File: config.mk
export PLATFORM = ihp-sg13g2
export DESIGN_NAME = axi_lite_read_responder_flat
export DESIGN_NICKNAME = d
export VERILOG_FILES = /design/src/rtl/axi_lite_read_responder_if.sv /design/src/rtl/axi_lite_read_responder.sv /design/src/flat_wrapper.sv
export SDC_FILE = /design/constraint.sdc
export NUM_CORES = 1
export LEC_CHECK = 0
export ABC_AREA = 1
export BUFFER_PORTS_ARGS = -buffer_cell sg13g2_buf_2
export CAP_MARGIN = 5
export CORE_ASPECT_RATIO = 1.5
export CORE_UTILIZATION = 49
export DETAILED_ROUTE_END_ITERATION = 8
export PLACE_DENSITY_LB_ADDON = 0.12
export SETUP_SLACK_MARGIN = 0.15
export SYNTH_ARGS = -nofsm -noshare
export SYNTH_HDL_FRONTEND = slang
export SYNTH_SLANG_ARGS = --single-unit
File: constraint.sdc
create_clock -name clock -period 1.1 [get_ports clock]
set_input_delay 0 -clock clock [delete_from_list [all_inputs] [get_ports clock]]
set_output_delay 0 -clock clock [all_outputs]
set_load 0.1 [all_outputs]
File: src/rtl/axi_lite_read_responder_if.sv
// AXI-Lite read-channel bundle (AR + R) shared by the read responder and its master.
// The master drives the address and rready; the slave drives arready and the R beat.
interface axi_lite_read_responder_if #(
    parameter int unsigned ADDR_WIDTH = 12,
    parameter int unsigned DATA_WIDTH = 32
);
    logic [ADDR_WIDTH-1:0] araddr;
    logic [2:0]            arprot;
    logic                  arvalid;
    logic                  arready;
    logic                  rvalid;
    logic                  rready;
    logic [DATA_WIDTH-1:0] rdata;
    logic [1:0]            rresp;

    modport master (
        output araddr, arprot, arvalid, rready,
        input  arready, rvalid, rdata, rresp
    );

    modport slave (
        input  araddr, arprot, arvalid, rready,
        output arready, rvalid, rdata, rresp
    );
endinterface

File: src/rtl/axi_lite_read_responder.sv
// AXI-Lite slave read engine: one outstanding AR, word-indexed req/ack register read, held R beat.
// Optional WAIT timeout with SLVERR is enabled by defining AXIL_RD_TIMEOUT_EN.
module axi_lite_read_responder #(
    parameter int unsigned AXI_ADDR_WIDTH  = 12,
    parameter int unsigned AXI_RDATA_WIDTH = 32,
    parameter int unsigned NUM_REGS        = 64,
    parameter int unsigned TIMEOUT_CYCLES  = 255
) (
    input  logic                        clock,
    input  logic                        reset,
    axi_lite_read_responder_if.slave    axi,
    output logic                        reg_rd_req,
    output logic [$clog2(NUM_REGS)-1:0] reg_rd_addr,
    input  logic                        reg_rd_ack,
    input  logic [AXI_RDATA_WIDTH-1:0]  reg_rd_data
);
    localparam int unsigned RA_W  = $clog2(NUM_REGS);
    localparam int unsigned IDX_W = AXI_ADDR_WIDTH - 2;

    localparam logic [1:0] S_IDLE = 2'd0;
    localparam logic [1:0] S_WAIT = 2'd1;
    localparam logic [1:0] S_RESP = 2'd2;

    localparam logic [1:0] RESP_OKAY   = 2'b00;
    localparam logic [1:0] RESP_SLVERR = 2'b10;

    logic [1:0]                 state;
    logic                       rvalid_q;
    logic [AXI_RDATA_WIDTH-1:0] rdata_q;
    logic [1:0]                 rresp_q;
    logic [IDX_W-1:0]           idx;
    logic                       bad_addr;
    logic                       ar_fire;
    logic                       to_fire;

    // The whole upper address is compared, so out-of-range high bits never alias into the map
    assign idx      = axi.araddr[AXI_ADDR_WIDTH-1:2];
    assign bad_addr = (axi.araddr[1:0] != 2'b00) || (32'(idx) >= NUM_REGS);

    assign axi.arready = (state == S_IDLE) & ~reset;
    assign ar_fire     = axi.arvalid & axi.arready;

    assign axi.rvalid = rvalid_q;
    assign axi.rdata  = rdata_q;
    assign axi.rresp  = rresp_q;

    logic unused_prot;
    assign unused_prot = ^axi.arprot;

`ifdef AXIL_RD_TIMEOUT_EN
    localparam int unsigned CW_RAW = $clog2(TIMEOUT_CYCLES + 1);
    localparam int unsigned CW     = (CW_RAW < 8) ? 8 : ((CW_RAW > 32) ? 32 : CW_RAW);

    logic [CW-1:0] wait_cnt;

    // An ack in the same cycle as the limit takes priority, so the timeout is gated by ~ack
    assign to_fire = (state == S_WAIT) & ~reg_rd_ack &
                     ((32'(wait_cnt) + 32'd1) >= TIMEOUT_CYCLES);

    // Count WAIT cycles that pass without an ack; cleared whenever a new WAIT begins
    always_ff @(posedge clock) begin
        if (reset) begin
            wait_cnt <= '0;
        end else if (ar_fire) begin
            wait_cnt <= '0;
        end else if (state == S_WAIT && !reg_rd_ack) begin
            wait_cnt <= wait_cnt + CW'(1);
        end
    end
`else
    assign to_fire = 1'b0;

    logic unused_timeout;
    assign unused_timeout = TIMEOUT_CYCLES[0];
`endif

    // Transaction FSM: accept AR, issue the one-cycle strobe, capture data, hold the R beat
    always_ff @(posedge clock) begin
        if (reset) begin
            state       <= S_IDLE;
            rvalid_q    <= 1'b0;
            rdata_q     <= '0;
            rresp_q     <= RESP_OKAY;
            reg_rd_req  <= 1'b0;
            reg_rd_addr <= '0;
        end else begin
            reg_rd_req <= 1'b0;
            case (state)
                S_IDLE: begin
                    if (ar_fire) begin
                        if (bad_addr) begin
                            state    <= S_RESP;
                            rvalid_q <= 1'b1;
                            rresp_q  <= RESP_SLVERR;
                            rdata_q  <= '0;
                        end else begin
                            state       <= S_WAIT;
                            reg_rd_req  <= 1'b1;
                            reg_rd_addr <= idx[RA_W-1:0];
                        end
                    end
                end
                S_WAIT: begin
                    if (reg_rd_ack) begin
                        state    <= S_RESP;
                        rvalid_q <= 1'b1;
                        rresp_q  <= RESP_OKAY;
                        rdata_q  <= reg_rd_data;
                    end else if (to_fire) begin
                        state    <= S_RESP;
                        rvalid_q <= 1'b1;
                        rresp_q  <= RESP_SLVERR;
                        rdata_q  <= '0;
                    end
                end
                S_RESP: begin
                    if (rvalid_q && axi.rready) begin
                        state    <= S_IDLE;
                        rvalid_q <= 1'b0;
                    end
                end
                default: begin
                    state    <= S_IDLE;
                    rvalid_q <= 1'b0;
                end
            endcase
        end
    end
endmodule

File: src/flat_wrapper.sv
// flat-port wrapper written by rule: the top's interface ports become plain ports
module axi_lite_read_responder_flat 
#(
    parameter int unsigned AXI_ADDR_WIDTH  = 12,
    parameter int unsigned AXI_RDATA_WIDTH = 32,
    parameter int unsigned NUM_REGS        = 64,
    parameter int unsigned TIMEOUT_CYCLES  = 255
)
  (clock, reset, reg_rd_req, reg_rd_addr, reg_rd_ack, reg_rd_data, axi_araddr, axi_arprot, axi_arvalid, axi_rready, axi_arready, axi_rvalid, axi_rdata, axi_rresp);
  axi_lite_read_responder_if #(.ADDR_WIDTH((12)), .DATA_WIDTH((32))) axi_i ();
  input  logic clock;
  input  logic reset;
  output logic reg_rd_req;
  output logic [$clog2(NUM_REGS)-1:0] reg_rd_addr;
  input  logic reg_rd_ack;
  input  logic [AXI_RDATA_WIDTH-1:0] reg_rd_data;
  input wire logic [$bits(axi_i.araddr)-1:0] axi_araddr;
  input wire logic [$bits(axi_i.arprot)-1:0] axi_arprot;
  input wire logic [$bits(axi_i.arvalid)-1:0] axi_arvalid;
  input wire logic [$bits(axi_i.rready)-1:0] axi_rready;
  output wire logic [$bits(axi_i.arready)-1:0] axi_arready;
  output wire logic [$bits(axi_i.rvalid)-1:0] axi_rvalid;
  output wire logic [$bits(axi_i.rdata)-1:0] axi_rdata;
  output wire logic [$bits(axi_i.rresp)-1:0] axi_rresp;
  assign axi_i.araddr = axi_araddr;
  assign axi_i.arprot = axi_arprot;
  assign axi_i.arvalid = axi_arvalid;
  assign axi_i.rready = axi_rready;
  assign axi_arready = axi_i.arready;
  assign axi_rvalid = axi_i.rvalid;
  assign axi_rdata = axi_i.rdata;
  assign axi_rresp = axi_i.rresp;
  axi_lite_read_responder #(.AXI_ADDR_WIDTH(AXI_ADDR_WIDTH), .AXI_RDATA_WIDTH(AXI_RDATA_WIDTH), .NUM_REGS(NUM_REGS), .TIMEOUT_CYCLES(TIMEOUT_CYCLES)) u_core (.clock(clock), .reset(reset), .axi(axi_i), .reg_rd_req(reg_rd_req), .reg_rd_addr(reg_rd_addr), .reg_rd_ack(reg_rd_ack), .reg_rd_data(reg_rd_data));
endmodule
==> results of run 1 <==
## kinds of logic (layout without fill, tap and decap cells)
kind of cell | count (synthesis) | after routing | share of synthesized area [%]
and+or+nand+nor | 86 | 86 | 20.3
AOI/OAI and AO/OA | 49 | 49 | 15.6
DFF | 43 | 43 | 55.0
buffers and inverters | 27 | 182 | 8.81
other | 2 | 44 | 0.379
## metal layers
layer | track usage [%] | vias up | part of all wire, %
Metal1 | - | 1040 | -
Metal2 | 21.4 | 801 | 64
Metal3 | 10.4 | 10 | 36
Metal4 | 0 | 0 | 0.89
Metal5 | 0 | - | 0
## area by class of cell
| type | instances | area, µm² | share of cell area (%) |
|---|---|---|---|
| Timing Repair Buffer | 152 | 1720 | 29.6 |
| Multi-Input combinational cell | 135 | 1390 | 24.0 |
| Sequential cell | 43 | 2110 | 36.4 |
| Clock buffer | 11 | 145 | 2.50 |
| Inverter | 14 | 87.1 | 1.50 |
| Clock inverter | 5 | 27.2 | 0.469 |
| Tie cell | 44 | 319 | 5.51 |
## power by group through the flow
stage | clock [mW] | sequential (mW) | combinational [mW]
3_3_place_gp | 0 | 2.17 | 0.287
5_1_grt | 0.782 | 2.14 | 0.473
2_1_floorplan | 0 | 2.21 | 0.221
4_1_cts | 0.707 | 2.14 | 0.410
3_5_place_dp | 0 | 2.17 | 0.289
6_report | 0.691 | 2.14 | 0.441
## per-stage QoR
stage / worst slack, ps / power (mW) / hold WS, ps
after CTS: 118 / 3.26 / 3.32
after global routing: 59.3 / 3.39 / 10.2
after detailed placement: 19.3 / 2.46 / 185
after global placement: 40.5 / 2.45 / 181
final: 123 / 3.27 / 10.5
after floorplan: -236 / 2.43 / 110
## final timing paths
path                            depth (start not counted)  slack (ps)                          startpoint                                  to
worst min-delay path                                    3          10                          reg_rd_ack        u_core.state[0]$_SDFFE_PP0P_
worst max register to register                          9         120        u_core.state[1]$_SDFFE_PP0P_   u_core.axi.rdata[18]$_SDFFE_PP0P_
worst max-delay path                                    9         120        u_core.state[1]$_SDFFE_PP0P_   u_core.axi.rdata[18]$_SDFFE_PP0P_
worst min register to register                          2         290  u_core.reg_rd_addr[2]$_SDFFE_PP0P_  u_core.reg_rd_addr[2]$_SDFFE_PP0P_
## synth_stat cells (2+ instances only)
cell,instances,share of area [%]
sg13g2_nand2_1,44,8.3
sg13g2_nor2_2,4,1.1
sg13g2_buf_1,6,1.1
sg13g2_buf_16,3,3.6
sg13g2_nand3_1,3,0.71
sg13g2_buf_8,2,1.2
sg13g2_a21oi_1,14,3.3
sg13g2_nand2_2,29,8.2
sg13g2_inv_2,3,0.57
sg13g2_inv_1,10,1.4
sg13g2_o21ai_1,7,1.7
sg13g2_a21oi_2,28,11
sg13g2_dfrbpq_1,43,55
## state kept, by name (all words and copies together) (netlist names)
register	cells
u_core.axi.rdata	32
u_core.reg_rd_addr	6
u_core.state	2
u_core.axi.rresp	1
u_core.axi.rvalid	1
u_core.reg_rd_req	1
## layout by cell type, fill, tap and decap left out
cell	Yosys	final
sg13g2_a21oi_1	14	12
sg13g2_a21oi_2	28	30
sg13g2_and2_1	1	1
sg13g2_buf_1	6	12
sg13g2_buf_2	1	96
sg13g2_buf_4	1	12
sg13g2_buf_8	2	4
sg13g2_dfrbpq_1	43	41
sg13g2_dfrbpq_2	0	2
sg13g2_dlygate4sd3_1	0	39
sg13g2_inv_1	10	15
sg13g2_inv_2	3	3
sg13g2_inv_4	1	1
sg13g2_nand2_1	44	42
sg13g2_nand2_2	29	31
sg13g2_nand2b_2	1	1
sg13g2_nand3_1	3	3
sg13g2_nand4_1	1	1
sg13g2_nor2_1	1	1
sg13g2_nor2_2	4	4
sg13g2_nor2b_2	1	1
sg13g2_nor3_2	1	1
sg13g2_o21ai_1	7	7
sg13g2_tiehi	1	43
sg13g2_tielo	1	1
## critical path, delay by kind of cell (launching register included)
family	cells	cell delay [ps]
AND/OR/NAND/NOR	4	270
flip-flops	1	220
AO/OA/AOI/OAI	2	100
buffers and inverters	3	260
## timing repair
action / CTS / global route
hold endpoints to repair: 38 / 0
setup endpoints to repair: 35 / 38
resized for setup: 10 / 8
hold buffers: 39 / 0
pin swaps: 1 / 4
setup buffers: 2 / 5
==> flow_summary.yaml, run 1 <==
status:
  status: "complete, no violations"
global_routing:
  global_route_wire_length_before_repair_um: 12500
  gr-total-overflow: 0
  maximum_number_of_pins_on_one_net_before_global_route_repair: 9
  antenna_found_initial: 0
  globalRouteTotalUtil_pct: 7.66
  first_global_vias: 1956
routing:
  drt.antenna.violating_nets: 0
  avgViaCountPerCell: 4.58
  dr_wl_metal3_um: 2980
  wirelength_metal2_um: 5340
  drtPass1Iterations: 4
  routed_wire_length_per_instance_um: 20.8
  routed-wl-metal4_um: 75
  remaining_drc_errors: 0
  routed_wl_um: 8390
  drt-initial-drc-count: 96
  num_vias: 1851
synth:
  ys_ff_latch: 43
  synthesis.area_um2: 3830
  synth_cell_types: 24
  yosysWarningCount: 1
  postSynthCellCount: 207
  seq_area_frac_synth_pct: 55.0
  ys.flop_type: "sg13g2_dfrbpq_1"
  post_synth.cell_area_avg_um2: 18.5
pwr:
  max_vdd_drop_mv: 6.14
  power.density_nw_per_um2: 564
  leakage_power_nw: 154
  combPwrFrac_pct: 13.5
  clock_group_share_of_total_power_pct: 21.1
  switchingPower_mw: 0.592
  seq_power_share_pct: 65.4
  power.switching_fraction_pct: 18.1
  power_internal_mw: 2.68
worst_setup_path:
  cp.required_ps: 1210
  cell_with_the_largest_stage_delay_on_the_worst_path: "sg13g2_dfrbpq_2"
  critPathCaptureType: "register"
  cpPeakStageDelay_ps: 220
  criticalPathCategory: "reg2reg"
  startpoint_type: "register"
  critical_path.max_fanout: 8
  crit_arrival_ps: 1090
  crit_chain: "nor2_2 > o21ai_1 > nand2_1 > inv_2 > nand3_1 > buf_2 > buf_8 > nand2_2 > a21oi_2"
floorplan:
  placement_rows: 28
  floorplan_die_height_um: 143
  boundaryPins: 95
  well_tap_count: 0
  die-area_um2: 15400
  die_x_um: 107
  floorplan.initialDensity_pct: 50.6
  core_area_um2: 7570
layout:
  drive_gt1_share_pct: 46.0
  diodes: 0
  fill_cells: 331
  final_cell_count_no_fill: 404
  final_net_count: 451
  final_design_area_no_fill_um2: 5800
  fin_util_pct: 76.6
  flow.area_growth_from_synthesis_pct: 51.3
timing:
  number_of_setup_violations_in_the_final_report: 0
  timing.final.hold_violations: 0
  grt_setup_unrepaired: "true"
  fanout_violations: 0
  tightestPinTransition_ps: 238
  finClkSkew_ps: 5.35
  post_route_fraction_of_the_period_consumed_by_the_critical_path_pct: 88.8
  total_negative_slack_for_setup_checks_ps: 0
  worst_slew_margin_rel_pct: 90.5
  finalWorstPathRequiredPeriod_ps: 977
  total_count_of_max_transition_violations_in_the_final_report: 0
  fmaxAchievable_mhz: 1020
place:
  gp_congestion: 0.498
  hpwlAfterDp_um: 5990
  placedCellCount: 342
  port_buffer_count: 90
  dpl_cell_area_um2: 4840
cts:
  clk-insertion-delay-late_ps: 230
  clock_tree_from_tritoncts: "built"
  deepest_clock_path_buffer_count: 2
  cts.htree.levels: 3
  clk_pin_slew_ps: 50
  clock-root-buffer: "sg13g2_buf_4"
  tritoncts.num_buffers: 9
  clkSinkCount: 43
run:
  max_cap_violations: 0
min_path:
  hp-class: "in2reg"
No activity file was read; power rests on OpenSTA's default activity.
==> run 2, diff against run 1 <==
--- a/config.mk
+++ b/config.mk
@@ -12,6 +12,7 @@
 export CORE_UTILIZATION = 49
 export DETAILED_ROUTE_END_ITERATION = 8
 export PLACE_DENSITY_LB_ADDON = 0.12
+export REMOVE_ABC_BUFFERS = 1
 export SETUP_SLACK_MARGIN = 0.15
 export SYNTH_ARGS = -nofsm -noshare
 export SYNTH_HDL_FRONTEND = slang
==> run 2 against run 1 <==
First-iteration DRC count rose by 32%. Total power up 0.35%. Global-route usage is 0.34 points higher. Count of clock-buffer cells in the layout is 2 lower. Critical path type unchanged. Critical endpoint is now u_core.axi.rdata[0]$_SDFFE_PP0P_.
==> flow_summary.yaml, run 2 (same netlist as run 1, synthesis figures left out) <==
status:
  status: "complete, no violations"
run:
  max_cap_violations: 0
timing:
  fmaxAchievable_mhz: 1030
  total_count_of_max_transition_violations_in_the_final_report: 0
  number_of_setup_violations_in_the_final_report: 0
  post_route_fraction_of_the_period_consumed_by_the_critical_path_pct: 88.2
  fanout_violations: 0
  timing.final.hold_violations: 0
  finClkSkew_ps: 3.59
  tightestPinTransition_ps: 272
  grt_setup_unrepaired: "true"
  total_negative_slack_for_setup_checks_ps: 0
  finalWorstPathRequiredPeriod_ps: 970
  worst_slew_margin_rel_pct: 89.2
global_routing:
  global_route_wire_length_before_repair_um: 13000
  antenna_found_initial: 0
  maximum_number_of_pins_on_one_net_before_global_route_repair: 9
  globalRouteTotalUtil_pct: 8.00
  first_global_vias: 1913
  gr-total-overflow: 0
min_path:
  hp-class: "in2reg"
  whs_path_depth: 4
  timing.hold.worst.start: "reg_rd_ack"
  endpoint_of_the_worst_hold_path: "u_core.axi.rresp[1]$_SDFFE_PP0P_"
worst_setup_path:
  setup_slack_of_the_worst_register_to_register_path_ps: 130
  critical_path.startpoint: "u_core.state[1]$_SDFFE_PP0P_"
  critical_path.max_fanout: 5
  critPathCaptureType: "register"
  startpoint_type: "register"
  criticalPathCategory: "reg2reg"
  cp.required_ps: 1200
  rr_worst_depth: 9
  worst_r2r_end: "u_core.axi.rdata[0]$_SDFFE_PP0P_"
  worst_r2r_startpoint: "u_core.state[1]$_SDFFE_PP0P_"
  crit_arrival_ps: 1070
floorplan:
  floorplan.initialDensity_pct: 50.6
  well_tap_count: 0
  die_x_um: 107
  floorplan_die_height_um: 143
  die-area_um2: 15400
  boundaryPins: 95
  placement_rows: 28
  core_area_um2: 7570
cts:
  clk-insertion-delay-late_ps: 230
  cts.htree.levels: 3
  clock_tree_from_tritoncts: "built"
  tritoncts.num_buffers: 9
  deepest_clock_path_buffer_count: 2
  clock-root-buffer: "sg13g2_buf_4"
  clkSinkCount: 43
  clk_pin_slew_ps: 40
place:
  dpl_cell_area_um2: 4910
  hpwlAfterDp_um: 6280
  placedCellCount: 345
  gp_congestion: 0.514
  port_buffer_count: 90
pwr:
  seq_power_share_pct: 65.2
  max_vdd_drop_mv: 6.07
  leakage_power_nw: 152
  power.switching_fraction_pct: 18.1
  clock_group_share_of_total_power_pct: 20.2
  switchingPower_mw: 0.593
  power.density_nw_per_um2: 558
  combPwrFrac_pct: 14.6
  design_power_total_mw: 3.28
  power_internal_mw: 2.69
layout:
  fin_util_pct: 77.8
  drive_gt1_share_pct: 45.7
  layout.cells.most_common: "sg13g2_buf_2"
  largest_register_ffs: 32
  layout.cells.most_common_list: "sg13g2_buf_2 (94), sg13g2_tiehi (43), sg13g2_nand2_1 (41), sg13g2_dfrbpq_1 (41), sg13g2_dlygate4sd3_1 (38)"
  diodes: 0
  final_design_area_no_fill_um2: 5890
  final_cell_count_no_fill: 407
  flow.area_growth_from_synthesis_pct: 53.6
  final_net_count: 456
routing:
  drt-initial-drc-count: 127
  drtPass1Iterations: 4
  drt.antenna.violating_nets: 0
  routed_wire_length_per_instance_um: 21.7
  routed_wl_um: 8820
  num_vias: 1864
  avgViaCountPerCell: 4.58
  remaining_drc_errors: 0
run 2: layer usage:
| layer | routed length (µm) | share of wire, % | global-route usage (%) | vias to the layer above |
|---|---|---|---|---|
| Metal1 | - | - | - | 1046 |
| Metal2 | 5480 | 62 | 23.0 | 784 |
| Metal3 | 3080 | 35 | 10.1 | 34 |
| Metal4 | 262 | 3.0 | 0.406 | 0 |
| Metal5 | 0 | 0 | 0 | - |
run 2: worst max-delay path by stage:
stage / to / slack [ps] / cells past startpoint
after detailed placement: u_core.axi.rdata[31]$_SDFFE_PP0P_ / 60 / 7
after floorplan: u_core.axi.rdata[5]$_SDFFE_PP0P_ / -760 / 7
after global placement: u_core.axi.rdata[12]$_SDFFE_PP0P_ / 80 / 7
final: u_core.axi.rdata[0]$_SDFFE_PP0P_ / 130 / 9
after global routing: u_core.axi.rdata[7]$_SDFFE_PP0P_ / 60 / 9
after CTS: u_core.axi.rdata[0]$_SDFFE_PP0P_ / 140 / 10
run 2: final cells by class:
type                            instances  area, µm²
Sequential cell                        43       2110
Inverter                               14       90.7
Clock inverter                          5       27.2
Tie cell                               44        319
Multi-Input combinational cell        135       1390
Fill cell                             330       1680
Timing Repair Buffer                  157       1820
Clock buffer                            9        131
run 2: timing repair:
| item | in CTS | in global routing |
|---|---|---|
| gates resized for setup | 6 | 11 |
| setup buffers | 6 | 4 |
| pin swaps | 0 | 1 |
| setup endpoints to repair | 35 | 38 |
| hold buffers | 38 | 0 |
| endpoints found under the hold margin | 38 | 0 |
run 2: metrics by stage:
step / setup WS (ps) / hold WS [ps]
after floorplan: -761 / 49.9
after global placement: 84.0 / 183
after detailed placement: 60.3 / 185
after CTS: 136 / 10.6
after global routing: 61.4 / 60.0
final: 130 / 53.9
run 2: critical path, stage by stage, from the launching register on:
cell and delay (ps):
sg13g2_dfrbpq_2 230, sg13g2_nor2_2 50, sg13g2_o21ai_1 60, sg13g2_nand2_2 70, sg13g2_inv_2 40, sg13g2_nand3_1 100
sg13g2_buf_4 130, sg13g2_buf_2 100, sg13g2_nand2_2 40, sg13g2_a21oi_2 40
run 2: power groups by stage:
| stage | registers, mW | logic, mW | clock network [mW] |
|---|---|---|---|
| 4_1_cts | 2.14 | 0.431 | 0.680 |
| 6_report | 2.14 | 0.480 | 0.663 |
| 5_1_grt | 2.14 | 0.511 | 0.740 |
| 2_1_floorplan | 2.20 | 0.112 | 0 |
| 3_5_place_dp | 2.17 | 0.324 | 0 |
| 3_3_place_gp | 2.17 | 0.323 | 0 |
